--- src/rtl/countdown_mmss_if.sv ---
// Control and data bundle between the button front end, the countdown core and the display driver.
interface countdown_mmss_if;
    logic       decrease;
    logic       start_stop;
    logic       load;
    logic [3:0] set_min1;
    logic [3:0] set_min0;
    logic [3:0] set_sec1;
    logic [3:0] set_sec0;
    logic [3:0] min1;
    logic [3:0] min0;
    logic [3:0] sec1;
    logic [3:0] sec0;
    logic       running;
    logic       expired;
    logic       done;

    modport master (
        output decrease, start_stop, load,
        output set_min1, set_min0, set_sec1, set_sec0,
        input  min1, min0, sec1, sec0, running, expired, done
    );

    modport slave (
        input  decrease, start_stop, load,
        input  set_min1, set_min0, set_sec1, set_sec0,
        output min1, min0, sec1, sec0, running, expired, done
    );
endinterface

--- src/rtl/countdown_mmss.sv ---
// Four-digit BCD MM:SS countdown with load clamping, run/pause control and expiry pulse.
//
// state | meaning
// IDLE  | stopped, digits loadable, start needs nonzero digits
// RUN   | counting down on each decrease tick
// PAUSE | stopped mid-count, digits hold
// DONE  | reached 00:00, expired high until start_stop or load
module countdown_mmss (
    input logic             clk_out,
    input logic             rst_n,
    countdown_mmss_if.slave bus
);
    typedef enum logic [1:0] {IDLE, RUN, PAUSE, DONE} state_t;

    state_t     state_q, state_d;
    logic [3:0] m1_q, m0_q, s1_q, s0_q;
    logic [3:0] m1_d, m0_d, s1_d, s0_d;
    logic [3:0] m1_dec, m0_dec, s1_dec, s0_dec;
    logic [3:0] m1_ld, m0_ld, s1_ld, s0_ld;
    logic       done_q, done_d;
    logic       is_zero, dec_zero;
    logic       do_load, do_dec;

    // Borrow ripples upward only while the lower digit is wrapping.
    always_comb begin
        s0_dec = s0_q - 4'd1;
        s1_dec = s1_q;
        m0_dec = m0_q;
        m1_dec = m1_q;
        if (s0_q == 4'd0) begin
            s0_dec = 4'd9;
            s1_dec = s1_q - 4'd1;
            if (s1_q == 4'd0) begin
                s1_dec = 4'd5;
                m0_dec = m0_q - 4'd1;
                if (m0_q == 4'd0) begin
                    m0_dec = 4'd9;
                    m1_dec = m1_q - 4'd1;
                end
            end
        end
    end

    assign m1_ld = (bus.set_min1 > 4'd9) ? 4'd9 : bus.set_min1;
    assign m0_ld = (bus.set_min0 > 4'd9) ? 4'd9 : bus.set_min0;
    assign s1_ld = (bus.set_sec1 > 4'd5) ? 4'd5 : bus.set_sec1;
    assign s0_ld = (bus.set_sec0 > 4'd9) ? 4'd9 : bus.set_sec0;

    assign is_zero  = ({m1_q, m0_q, s1_q, s0_q} == 16'h0000);
    assign dec_zero = ({m1_dec, m0_dec, s1_dec, s0_dec} == 16'h0000);

    always_comb begin
        state_d = state_q;
        do_load = 1'b0;
        do_dec  = 1'b0;
        done_d  = 1'b0;
        case (state_q)
            IDLE: begin
                if (bus.load)                       do_load = 1'b1;
                else if (bus.start_stop && !is_zero) state_d = RUN;
            end
            RUN: begin
                if (bus.decrease) begin
                    do_dec = 1'b1;
                    if (dec_zero) begin
                        state_d = DONE;
                        done_d  = 1'b1;
                    end else if (bus.start_stop) begin
                        state_d = PAUSE;
                    end
                end else if (bus.start_stop) begin
                    state_d = PAUSE;
                end
            end
            PAUSE: begin
                if (bus.load) begin
                    do_load = 1'b1;
                    state_d = IDLE;
                end else if (bus.start_stop) begin
                    state_d = RUN;
                end
            end
            DONE: begin
                if (bus.load) begin
                    do_load = 1'b1;
                    state_d = IDLE;
                end else if (bus.start_stop) begin
                    state_d = IDLE;
                end
            end
            default: state_d = IDLE;
        endcase
    end

    always_comb begin
        {m1_d, m0_d, s1_d, s0_d} = {m1_q, m0_q, s1_q, s0_q};
        if (do_load)     {m1_d, m0_d, s1_d, s0_d} = {m1_ld, m0_ld, s1_ld, s0_ld};
        else if (do_dec) {m1_d, m0_d, s1_d, s0_d} = {m1_dec, m0_dec, s1_dec, s0_dec};
    end

    always_ff @(posedge clk_out or negedge rst_n) begin
        if (!rst_n) begin
            state_q <= IDLE;
            m1_q    <= 4'd0;
            m0_q    <= 4'd0;
            s1_q    <= 4'd0;
            s0_q    <= 4'd0;
            done_q  <= 1'b0;
        end else begin
            state_q <= state_d;
            m1_q    <= m1_d;
            m0_q    <= m0_d;
            s1_q    <= s1_d;
            s0_q    <= s0_d;
            done_q  <= done_d;
        end
    end

    assign bus.min1    = m1_q;
    assign bus.min0    = m0_q;
    assign bus.sec1    = s1_q;
    assign bus.sec0    = s0_q;
    assign bus.running = (state_q == RUN);
    assign bus.expired = (state_q == DONE);
    assign bus.done    = done_q;
endmodule

--- src/flat_wrapper.sv ---
// flat-port wrapper written by rule: the top's interface ports become plain ports
module countdown_mmss_flat 
  (clk_out, rst_n, bus_decrease, bus_start_stop, bus_load, bus_set_min1, bus_set_min0, bus_set_sec1, bus_set_sec0, bus_min1, bus_min0, bus_sec1, bus_sec0, bus_running, bus_expired, bus_done);
  countdown_mmss_if bus_i ();
  input logic clk_out;
  input logic rst_n;
  input wire logic [$bits(bus_i.decrease)-1:0] bus_decrease;
  input wire logic [$bits(bus_i.start_stop)-1:0] bus_start_stop;
  input wire logic [$bits(bus_i.load)-1:0] bus_load;
  input wire logic [$bits(bus_i.set_min1)-1:0] bus_set_min1;
  input wire logic [$bits(bus_i.set_min0)-1:0] bus_set_min0;
  input wire logic [$bits(bus_i.set_sec1)-1:0] bus_set_sec1;
  input wire logic [$bits(bus_i.set_sec0)-1:0] bus_set_sec0;
  output wire logic [$bits(bus_i.min1)-1:0] bus_min1;
  output wire logic [$bits(bus_i.min0)-1:0] bus_min0;
  output wire logic [$bits(bus_i.sec1)-1:0] bus_sec1;
  output wire logic [$bits(bus_i.sec0)-1:0] bus_sec0;
  output wire logic [$bits(bus_i.running)-1:0] bus_running;
  output wire logic [$bits(bus_i.expired)-1:0] bus_expired;
  output wire logic [$bits(bus_i.done)-1:0] bus_done;
  assign bus_i.decrease = bus_decrease;
  assign bus_i.start_stop = bus_start_stop;
  assign bus_i.load = bus_load;
  assign bus_i.set_min1 = bus_set_min1;
  assign bus_i.set_min0 = bus_set_min0;
  assign bus_i.set_sec1 = bus_set_sec1;
  assign bus_i.set_sec0 = bus_set_sec0;
  assign bus_min1 = bus_i.min1;
  assign bus_min0 = bus_i.min0;
  assign bus_sec1 = bus_i.sec1;
  assign bus_sec0 = bus_i.sec0;
  assign bus_running = bus_i.running;
  assign bus_expired = bus_i.expired;
  assign bus_done = bus_i.done;
  countdown_mmss u_core (.clk_out(clk_out), .rst_n(rst_n), .bus(bus_i));
endmodule
--- config.mk ---
export PLATFORM = asap7
export DESIGN_NAME = countdown_mmss_flat
export DESIGN_NICKNAME = d
export VERILOG_FILES = /design/src/rtl/countdown_mmss_if.sv /design/src/rtl/countdown_mmss.sv /design/src/flat_wrapper.sv
export SDC_FILE = /design/constraint.sdc
export NUM_CORES = 1
export LEC_CHECK = 0
export BUFFER_PORTS_ARGS = -buffer_cell BUFx2_ASAP7_75t_R
export CAP_MARGIN = 20
export CORE_MARGIN = 3
export CORE_UTILIZATION = 53
export CORNER = TC
export CTS_CLUSTER_DIAMETER = 25
export DETAILED_ROUTE_END_ITERATION = 7
export GPL_ROUTABILITY_DRIVEN = 0
export HOLD_SLACK_MARGIN = 6.0
export PLACE_DENSITY = 0.8
export SETUP_SLACK_MARGIN = 30.0
export SLEW_MARGIN = 20
export SYNTH_ARGS = -nofsm -noshare
export SYNTH_HDL_FRONTEND = slang
export SYNTH_SLANG_ARGS = --single-unit
export TNS_END_PERCENT = 5
--- constraint.sdc ---
# times in ps, capacitances in fF
create_clock -name clk_out -period 606 [get_ports clk_out]
set_clock_uncertainty 10 [all_clocks]
set_input_delay 30.3 -clock clk_out [delete_from_list [all_inputs] [get_ports clk_out]]
set_output_delay 30.3 -clock clk_out [all_outputs]
set_load 0.5 [all_outputs]
Word-level counts from Yosys, hierarchy flattened:

Cells that the tools add are included.

* register bits after elaboration: 19
* latch bits: 0
* memory bits (writable): 0
* ROM bits: 0
* output and inout bits: 19
* memories: 0

* order comparisons: 4
* reductions and logical operators: 11
* multiply operators: 0
* multiplexer cells: 38
* shift operators: 0
* $add $sub $neg: 4
* bitwise logic cells: 0
* equality and inequality tests: 7
* div/mod/pow operators: 0

Operators with widths (number)
* two-way mux 4 bit: 21
* zero test 16 bit: 2
* two-way mux 2 bit: 9
* subtractor 4 x 1 -> 4 bit (second input constant): 4
* greater-than comparator 4 bit (second input constant): 3
* zero test 4 bit: 3
* case mux 2 bit (4 select lines): 1
* two-way mux 1 bit: 7
* != test 3 bit (second input constant): 2
* == test 2 bit (second input constant): 2
* greater-than comparator 4 x 3 -> 1 bit (second input constant): 1
* AND reduction 4 bit: 1
* OR reduction 3 bit: 1
* == test 2 x 1 -> 1 bit (second input constant): 1
* zero test 2 bit: 1
* != test 2 x 1 -> 1 bit (second input constant): 1
* != test 2 bit (second input constant): 1
* nonzero test 2 bit: 1
* logical AND 1 bit: 1
* zero test 1 bit: 1

Logic depth before layout (Yosys ltp):

Gate-level depths: netlist of run 1.

* word-level depth: 8
* depth in mapped cells: 6
* depth with buffers taken out: 5

Worst setup path after synthesis of run 1:

Ideal clock, no wire load.

* path kind: register -> register
* start: register u_core.s0_q[3], in the netlist u_core.bus.sec0[3]
* end: register u_core.state_q[0]
* required time: 567.5 ps
* arrival time: 272.1 ps
* period minus slack after synthesis: 310.6 ps
* buffers on the path: 0
* library setup time: 28.5 ps
* cell stages (with the launch flop): 6
* slack: 295.4 ps
* cells stage by stage: DFFASRHQNx1 AND5x2 AND4x1 XNOR2x2 OR5x1 AOI22x1

* longest elaborated chain between the ends: 6

Ends and longest elaborated chain
* start, declared: RTL line countdown_mmss.sv:16 `logic [3:0] m1_q, m0_q, s1_q, s0_q;`
* start signal, assigned: RTL line countdown_mmss.sv:107 `s0_q <= 4'd0;`
* start signal, assigned: RTL line countdown_mmss.sv:114 `s0_q <= s0_d;`
* subtractor 4 x 1 -> 4 bit / zero test 4 bit (equally long branches): RTL line countdown_mmss.sv:26, countdown_mmss.sv:30
* two-way mux 4 bit: RTL line countdown_mmss.sv:30 `if (s0_q == 4'd0) begin`
* zero test 16 bit: RTL line countdown_mmss.sv:50 `assign dec_zero = ({m1_dec, m0_dec, s1_dec, s0_dec} == 16'h0000);`
* two-way mux 2 bit: RTL line countdown_mmss.sv:65 `if (dec_zero) begin`
* two-way mux 2 bit: RTL line countdown_mmss.sv:63 `if (bus.decrease) begin`
* case mux 2 bit (4 select lines): RTL line countdown_mmss.sv:57 `case (state_q)`
* end signal, assigned: RTL line countdown_mmss.sv:110 `state_q <= state_d;`
* end, declared: RTL line countdown_mmss.sv:15 `state_t state_q, state_d;`

Several ways; a longest one is shown, not always the timed one.
A chain may end at the register's enable or synchronous reset.

Worst setup path in the final report of run 1:

* start: register u_core.state_q[0]
* end: register u_core.m0_q[3], in the netlist u_core.bus.min0[3]

* longest elaborated chain between the ends: 4

Ends and longest elaborated chain
* == test 2 bit / zero test 2 bit (equally long branches): RTL line countdown_mmss.sv:57
* OR reduction 3 bit (no source line)
* two-way mux 1 bit
* two-way mux 4 bit / nonzero test 2 bit (equally long branches)
* end signal, assigned: RTL line countdown_mmss.sv:112 `m0_q <= m0_d;`
* end, declared: RTL line countdown_mmss.sv:16

Several ways; a longest one is shown, not always the timed one.

==> results of run 1 <==
-- layout make-up --
type | instances | area share (%)
inverter | 28 | 4.66
timing repair buffer | 53 | 14.7
clock buffer | 4 | 1.11
tap | 44 | 4.88
multi-input combinational | 110 | 44.1
tie | 19 | 3.16
sequential | 19 | 27.4
-- synthesized netlist by cell type (2+ instances only) --
library cell,instances
AO22x1,2
AND3x1,15
INVx1,28
OR3x1,7
AOI21x1,2
AO21x1,18
AND5x1,4
OA21x2,7
BUFx3,3
AOI211x1,3
NOR2x1,7
OR5x1,4
AND4x1,5
DFFASRHQNx1,19
AND2x2,8
NAND2x1,8
OAI21x1,3
OA211x2,3
XNOR2x2,8
BUFx2,6
-- flip-flops by register name, summed over array words and instances (netlist names) --
register         flops
u_core.bus.done      1
u_core.bus.min1      4
u_core.bus.sec1      4
u_core.bus.sec0      4
u_core.bus.min0      4
u_core.state_q       2
-- cell families after synthesis --
logic type / count (synthesis) / share of synthesized area, %
compound gates: 40 / 20.6
other cells: 1 / 0.211
buf+inv: 37 / 9.28
xor+xnor: 8 / 6.18
flops: 19 / 34.7
simple gates: 62 / 29.0
-- layer usage --
layer	global-route usage [%]	wire, um
M2	7.67	177
M3	7.63	229
M4	2.95	82
M5	1.62	25
M6	0	0
M7	0	0
-- worst paths after layout --
| path | start | depth (start not counted) | slack [ps] | end |
|---|---|---|---|---|
| setup / recovery | u_core.state_q[0]$_DFFE_PN0P_ | 5 | 260 | u_core.bus.min0[3]$_DFFE_PN0P_ |
| hold / removal | rst_n | 3 | 8 | u_core.state_q[1]$_DFFE_PN0P_ |
| setup reg to reg | u_core.state_q[0]$_DFFE_PN0P_ | 5 | 260 | u_core.bus.min0[3]$_DFFE_PN0P_ |
| hold reg to reg | u_core.state_q[0]$_DFFE_PN0P_ | 1 | 57 | u_core.state_q[0]$_DFFE_PN0P_ |
| max in group asynchronous | rst_n | 3 | 551 | u_core.bus.min0[0]$_DFFE_PN0P_ |
| min in group clk_out | bus_set_sec1[3] | 4 | 9 | u_core.bus.sec1[0]$_DFFE_PN0P_ |
-- cell usage in the layout, fill, tap and decap left out, drive strengths merged --
cell / n
BUF: 57
OR5: 4
XNOR2: 8
AND4: 5
AND2: 8
DFFASRHQN: 19
AOI21: 2
OAI21: 3
AOI22: 1
AND5: 5
OR2: 1
OR3: 7
TIEHI: 19
OA21: 7
AO22: 2
AND3: 15
OA211: 3
AO21: 18
AO32: 1
OR4: 1
AOI211: 3
NAND2: 8
NOR2: 7
INV: 28
NAND3: 1
-- metrics by stage --
step | setup WS (ps) | area [um2] | cells | hold WS (ps)
2_1_floorplan | 295 | 21.5 | 185 | -0.863
3_3_place_gp | 274 | 25.0 | 259 | 34.8
5_1_grt | 248 | 26.3 | 277 | 7.24
4_1_cts | 263 | 26.1 | 275 | 7.73
6_report | 260 | 26.3 | 277 | 8.08
3_5_place_dp | 268 | 25.0 | 259 | 35.9
-- timing repair --
action                                 4_1_cts  5_1_grt
hold buffers                                12        2
endpoints found under the hold margin       29        2
gates resized for setup                      0        0
-- worst max-delay path: stages, from the launching register on --
cell and delay [ps]:
DFFASRHQNx1 79, INVx1 32, AND3x1 102, AND4x1 57
XNOR2x2 28, AO21x1 18
-- power breakdown --
part	total (mW)	switching (mW)	internal (mW)
clock network	0.0184	0.0116	0.00675
registers	0.0572	0.0155	0.0417
logic	0.0660	0.0299	0.0361
==> impl_results.md, run 1 <==
- Fillcell total: between 200 and 250
- Placeable Area: 36.9 um2
- Max-Cap Viols: 0
- Cell count after synthesis: about 170
- CP endpoint kind: flip-flop
- Synth cell types: 27
- Worst setup SP type: flip-flop
- Min Tclk post-route: between 300 and 400 ps
- Crit Path Max Fanout: 22
- I/O pins: 40
- Total track usage: 4.04%
- DRT antenna net count: 0
- HP Class: input port to async pin
- Mapped cell area: roughly 21 um2
- Vias: approximately 1800
- Clock sinks: 19
- Core Util, Final: between 70% and 80%
- First-pass GRT wire length: between 700 and 800 um
- Area grow syn2layout: 26.6%
- RSZ-0062 raised after global routing: false
- Rows: 22
- FF/Latch Area: between 7 and 8 um2
- Sequential share of the synthesized area: a little over a third
- Dpl hpwl: between 400 and 500 um
- Total power draw: 142 uW
- Synthesized flop and latch total: 19
- Die Y-Extent: between 10 and 15 um
- DRC: 0
- Largest cells by area after synthesis: DFFASRHQNx1, AO21x1, AND3x1
- Die Wd: roughly 12 um
- Worst Max-Slew Pin Slew: 181 ps
- TritonCTS clock tree: done
- Max VDD drop: approximately 0.0016 V
- Die area: 150 um2
- Share of layout cells above drive strength 1: between 30 and 40%
- Buffers on Ports: 39
- WS Path Type: flip-flop to flip-flop
- Worst-path clk slew: ~33 ps
- Cts bufs inserted: 3
- Sum Neg Setup Slack: 0 ps
- Final hold violations: 0
- P_leak: 17.7 nW
- Total gr overflow: 0
- Avg Inst Size Synth: roughly 0.12 um2
- Cell Pwr Density: about 5400 nW/um2
- NumNets Final: approximately 260
- FMAX: around 2900 MHz
- Setup Buffers After CTS: 0
- Max Slew Vio Count: 0
- Final Routed Wirelength: about 520 um
- Routed WL per cell: 1.86 um
- Antenna diodes: 0
- Initial DRC count: 31
- Main synth FF type: DFFASRHQNx1
- Root buffer cell: BUFx2
- Dominant cell type by area after synthesis: DFFASRHQNx1
- Via-per-instance ratio: between 6 and 7
- Slew headroom: between 40% and 50%
- Htree depth: 1
- Synth top area share: a little over a third
- Multi-input gate area: approximately 12 um2
- Largest net degree at the start of global routing: 23
- Final Cycle Share: between 50 and 60%
- Initial Utilization: 56.2%
- Final setup violation count: 0
- Vias in the first global route: approximately 1600
- Arrival time worst endpoint: between 300 and 400 ps
- Status: completed
- Async SR Flop Fraction: 100%
- Synth Warn #: 1
- CP required: 627 ps
- Clock Tree Buf Depth: 2
- Clk Latency, worst-skew pair: 47 ps
- DRT Pass-1 Iters: 3
(Power assumes the default switching activity.)
==> run 2: changes to the inputs <==
==> constraint.sdc (replaced) <==
# times in ps, capacitances in fF
create_clock -name clk_out -period 350 [get_ports clk_out]
set_clock_uncertainty 10 [all_clocks]
set_input_delay 17.5 -clock clk_out [delete_from_list [all_inputs] [get_ports clk_out]]
set_output_delay 17.5 -clock clk_out [all_outputs]
set_load 0.5 [all_outputs]
==> impl_results.md, run 2 (synthesized netlist as in run 1, its figures left out) <==
- Status: completed
- Vias: about 1900
- CP endpoint kind: flip-flop
- Reg-to-reg endpoint: u_core.state_q[0]$_DFFE_PN0P_
- Rows: 22
- Post-cts sizing count: 0
- Total power draw: 263 uW
- TritonCTS clock tree: done
- Slew headroom: ~68%
- Total gr overflow: 0
- Cts bufs inserted: 3
- Most frequent cells in the layout: BUFx2, INVx1, DFFASRHQNx1, TIEHIx1, AO21x1
- Crit-path cells: AND5x2 -> AND4x1 -> XNOR2x2 -> OR5x1 -> AOI22x1
- DP Cell Count: roughly 270
- NumNets Final: between 200 and 300
- Clk Latency, worst-skew pair: about 46 ps
- Most common cell after layout, fill and taps aside: BUFx2
- DRC: 0
- Routed WL per cell: ~1.8 um
- RSZ-0062 raised after global routing: false
- Hold depth: 4
- Initial DRC count: 31
- Die Wd: ~12 um
- Root buffer cell: BUFx2
- Initial Utilization: between 50% and 60%
- Flop pwr share: a little over a third
- Cell Pwr Density: roughly 9000 nW/um2
- Clk pwr share: between 10% and 20%
- Internal reg-to-reg setup slack: approximately 34 ps
- Hold Path End: u_core.bus.sec0[1]$_DFFE_PN0P_
- Area grow syn2layout: 39.0%
- Final Cycle Share: ~90%
- Dpl hpwl: 435 um
- Die Y-Extent: ~12 um
- HP Class: input port to flip-flop
- Sw Ratio: between 30 and 40%
- Worst-path clk slew: about 33 ps
- I/O pins: 40
- Reg2reg path depth: 5
- Vias in the first global route: approximately 1800
- Share of layout cells above drive strength 1: between 40 and 50%
- Internal power: between 150 and 200 uW
- Core Util, Final: 78.2%
- Final Routed Wirelength: around 570 um
- Final hold violations: 0
- Layout Cells excl Fill: 310
- Final setup violation count: 0
- Crit Path Max Fanout: 7
- P_leak: 20.9 nW
- Slowest cell on crit path: DFFASRHQNx1
- DRT Pass-1 Iters: 3
- Comb power frac: a little over half
- DRT antenna net count: 0
- Placeable Area: around 37 um2
- Clock Tree Buf Depth: 2
- Arrival time worst endpoint: 336 ps
- Max Slew Vio Count: 0
- Placement Cell Area: roughly 26 um2
- Crit-path max cell delay: roughly 85 ps
- Cell area after layout: slightly below 30 um2
- Htree depth: 1
- Via-per-instance ratio: around 6.1
- Total track usage: 4.52%
- Hold_sp: bus_set_sec0[1]
- Die area: about 150 um2
- Worst R2R Start: u_core.bus.sec0[3]$_DFFE_PN0P_
- FMAX: approximately 3200 MHz
- Clock sinks: 19
- First-pass GRT wire length: about 900 um
- Largest net degree at the start of global routing: 20
- Worst setup SP type: flip-flop
- Min Tclk post-route: around 320 ps
- Max-Cap Viols: 0
- Worst Max-Slew Pin Slew: roughly 100 ps
- Max VDD drop: ~0.0028 V
- Net Sw Power: 103 uW
- WS Path Type: flip-flop to flip-flop
- CP required: between 300 and 400 ps
- Buffers on Ports: 39
- Sum Neg Setup Slack: 0 ps
- Antenna diodes: 0
run 2: cell count changes in the layout (fill, tap and decap cells not counted):
cell,change
BUFx2,+22
BUFx3,+11
run 2: how the worst max path moves through the flow:
stage               depth (start not counted)  slack, ps                       endpoint                           start
global route                                5         29  u_core.state_q[0]$_DFFE_PN0P_  u_core.bus.sec0[3]$_DFFE_PN0P_
detailed placement                          5         29  u_core.state_q[0]$_DFFE_PN0P_  u_core.bus.sec0[3]$_DFFE_PN0P_
CTS                                         5         32  u_core.state_q[0]$_DFFE_PN0P_  u_core.bus.sec0[3]$_DFFE_PN0P_
finish                                      5         34  u_core.state_q[0]$_DFFE_PN0P_  u_core.bus.sec0[3]$_DFFE_PN0P_
floorplan                                   5         39  u_core.state_q[0]$_DFFE_PN0P_  u_core.bus.sec0[3]$_DFFE_PN0P_
global placement                            5         32  u_core.state_q[0]$_DFFE_PN0P_  u_core.bus.sec0[3]$_DFFE_PN0P_
run 2: area by class of cell:
type,instances,area (um2)
clock buffers,4,0.292
fillers,196,8.05
tie cells,19,0.831
multi-input cells,110,11.6
inverters,28,1.22
well taps,44,1.28
flip-flops and latches,19,7.20
repair buffers,86,6.43
run 2: power by group through the flow:
| stage | registers, mW | clock network [mW] | logic (mW) |
|---|---|---|---|
| 2_1_floorplan | 0.0885 | 0 | 0.0975 |
| 3_3_place_gp | 0.0943 | 0 | 0.126 |
| 3_5_place_dp | 0.0952 | 0 | 0.127 |
| 4_1_cts | 0.0933 | 0.0316 | 0.136 |
| 5_1_grt | 0.0941 | 0.0337 | 0.146 |
| 6_report | 0.0931 | 0.0317 | 0.138 |
run 2: per-stage QoR:
stage	hold slack (ps)	worst slack [ps]
CTS	10.3	31.6
global route	8.48	29.4
floorplan	-13.7	39.4
detailed placement	22.9	28.9
finish	9.99	34.4
global placement	22.3	32.5
run 2: worst max-delay path, delay by kind of cell (launching register included):
| kind | cells | cell delay [ps] |
|---|---|---|
| compound gates | 1 | 20 |
| xor+xnor | 1 | 37 |
| flops | 1 | 85 |
| simple gates | 3 | 147 |
run 2: repair_timing:
action	4_1_cts	5_1_grt
hold endpoints to repair	35	0
setup buffers	0	3
endpoints found under the setup margin	0	2
hold buffers	36	0
run 2: layer usage:
metal	GRT usage [%]	wire length, um	vias to the layer above	part of all wire [%]
M7	0	0	-	0
M6	0	0	0	0
M5	0.919	14	0	2.5
M4	3.32	97	18	17
M3	9.46	280	135	49
M2	8.27	174	999	31
M1	-	-	754	-
==> run 3: changes to the inputs <==
==> constraint.sdc (replaced) <==
# times in ps, capacitances in fF
create_clock -name clk_out -period 383 [get_ports clk_out]
set_clock_uncertainty 10 [all_clocks]
set_input_delay 19.15 -clock clk_out [delete_from_list [all_inputs] [get_ports clk_out]]
set_output_delay 19.15 -clock clk_out [all_outputs]
set_load 0.5 [all_outputs]
==> impl_results.md, run 3 (synthesized netlist as in run 1, its figures left out) <==
- Status: completed
- Clock Tree Buf Depth: 2
- Arrival time worst endpoint: 355 ps
- Slew headroom: about three fifths
- Cell Pwr Density: 8560 nW/um2
- Post-cts sizing count: 0
- Crit Path Max Fanout: 8
- Layout Cells excl Fill: 299
- Final Routed Wirelength: 554 um
- Die Wd: approximately 12 um
- Comb power frac: a little under half
- Sum Neg Setup Slack: 0 ps
- Buffers on Ports: 39
- Final setup violation count: 0
- P_leak: 19.8 nW
- Sw Ratio: 39.1%
- Worst Max-Slew Pin Slew: approximately 120 ps
- Final hold violations: 0
- Worst setup SP type: flip-flop
- Total gr overflow: 0
- Min Tclk post-route: roughly 340 ps
- Vias in the first global route: 1731
- First-pass GRT wire length: approximately 860 um
- Worst-path clk slew: about 36 ps
- Vias: roughly 1800
- Most common cell after layout, fill and taps aside: BUFx2
- Max Slew Vio Count: 0
- Die area: about 150 um2
- Initial Utilization: 56.2%
- Max-Cap Viols: 0
- Internal power: between 100 and 150 uW
- Final Cycle Share: 87.9%
- Multi-input gate area: between 10 and 15 um2
- Share of layout cells above drive strength 1: about two fifths
- FF/Latch Area: just over 7 um2
- CP endpoint kind: flip-flop
- HP Class: input port to flip-flop
- Die Y-Extent: 12.3 um
- Flop pwr share: 37.8%
- Clk pwr share: about 16%
- WS Path Type: flip-flop to flip-flop
- Net Sw Power: approximately 94 uW
- I/O pins: 40
- Htree depth: 1
- Most frequent cells in the layout: BUFx2, INVx1, DFFASRHQNx1, TIEHIx1, AO21x1
- CP required: 401 ps
- Total track usage: under 10%
- Area grow syn2layout: 35.1%
- Via-per-instance ratio: 6.11
- DRC: 0
- NumNets Final: about 280
- Clk Latency, worst-skew pair: 48 ps
- Rows: 22
- DRT Pass-1 Iters: 3
- Antenna diodes: 0
- Hold slack: 11.7 ps
- Root buffer cell: BUFx2
- TritonCTS clock tree: done
- Dpl hpwl: approximately 430 um
- Clock sinks: 19
- Largest net degree at the start of global routing: 20
- RSZ-0062 raised after global routing: false
- FMAX: approximately 3000 MHz
- Placeable Area: between 30 and 40 um2
- Cts bufs inserted: 3
- Routed WL per cell: 1.85 um
- DP Cell Count: 260
- Initial DRC count: 24
- DRT antenna net count: 0
- Fillcell total: between 200 and 250
- Max VDD drop: 0.00258 V
==> run 3: cell count changes in the layout (fill, tap and decap cells not counted) <==
cell    before  now
BUFx3       11    1
BUFx10       0    1
BUFx2       79   77
==> run 3: worst paths after layout <==
kind	cells after the start	slack, ps	endpoint	start
worst min register to register	2	59	u_core.bus.sec1[3]$_DFFE_PN0P_	u_core.bus.sec1[3]$_DFFE_PN0P_
max in group asynchronous	4	323	u_core.bus.sec0[2]$_DFFE_PN0P_	rst_n
worst min-delay path	4	12	u_core.bus.sec0[1]$_DFFE_PN0P_	bus_set_sec0[1]
worst max register to register	5	46	u_core.state_q[0]$_DFFE_PN0P_	u_core.bus.sec0[0]$_DFFE_PN0P_
min in group asynchronous	4	13	u_core.bus.min0[1]$_DFFE_PN0P_	rst_n
worst max-delay path	5	46	u_core.state_q[0]$_DFFE_PN0P_	u_core.bus.sec0[0]$_DFFE_PN0P_
==> run 3: per-stage QoR <==
step / setup slack (ps) / util, % / area, um2 / power (mW)
floorplan: 72.4 / - / 21.5 / 0.170
global placement: 59.1 / 67.9 / 25.0 / 0.194
global route: 38.9 / 76.0 / 28.0 / 0.249
CTS: 48.3 / 76.0 / 28.0 / 0.240
finish: 46.4 / 76.0 / 28.0 / 0.240
detailed placement: 51.6 / 67.9 / 25.0 / 0.196
==> run 3: what timing repair did <==
item | 4_1_cts | 5_1_grt
endpoints found under the hold margin | 35 | 0
hold buffers | 35 | 0
setup buffers | 0 | 0
==> run 3: power by group through the flow <==
stage / Sequential [mW] / Clock, mW / Combinational (mW)
after floorplan: 0.0809 / 0 / 0.0891
after global placement: 0.0909 / 0 / 0.103
after detailed placement: 0.0922 / 0 / 0.104
after CTS: 0.0904 / 0.0385 / 0.111
after global routing: 0.0920 / 0.0403 / 0.117
final: 0.0907 / 0.0386 / 0.110
==> run 3: layout make-up <==
cell class              instances  area share (%)
clock buffers                   4            1.51
inverters                      28            4.37
well taps                      44            4.58
repair buffers                 75            19.6
flip-flops and latches         19            25.7
tie cells                      19            2.97
multi-input cells             110            41.3
==> run 3: metal layers <==
layer,part of all wire [%],GRT usage [%],wire [um],up-vias
M3,45,8.66,250,113
M5,5.2,1.70,29,0
M6,0,0,0,0
M4,16,3.08,86,20
M1,-,-,-,732
M2,34,8.29,187,963
M7,0,0,0,-
==> run 3: critical path, stage by stage (launching register included) <==
cell,delay [ps]
DFFASRHQNx1,91
AND5x2,59
AND4x1,38
XNOR2x2,38
OR5x1,59
AOI22x1,21
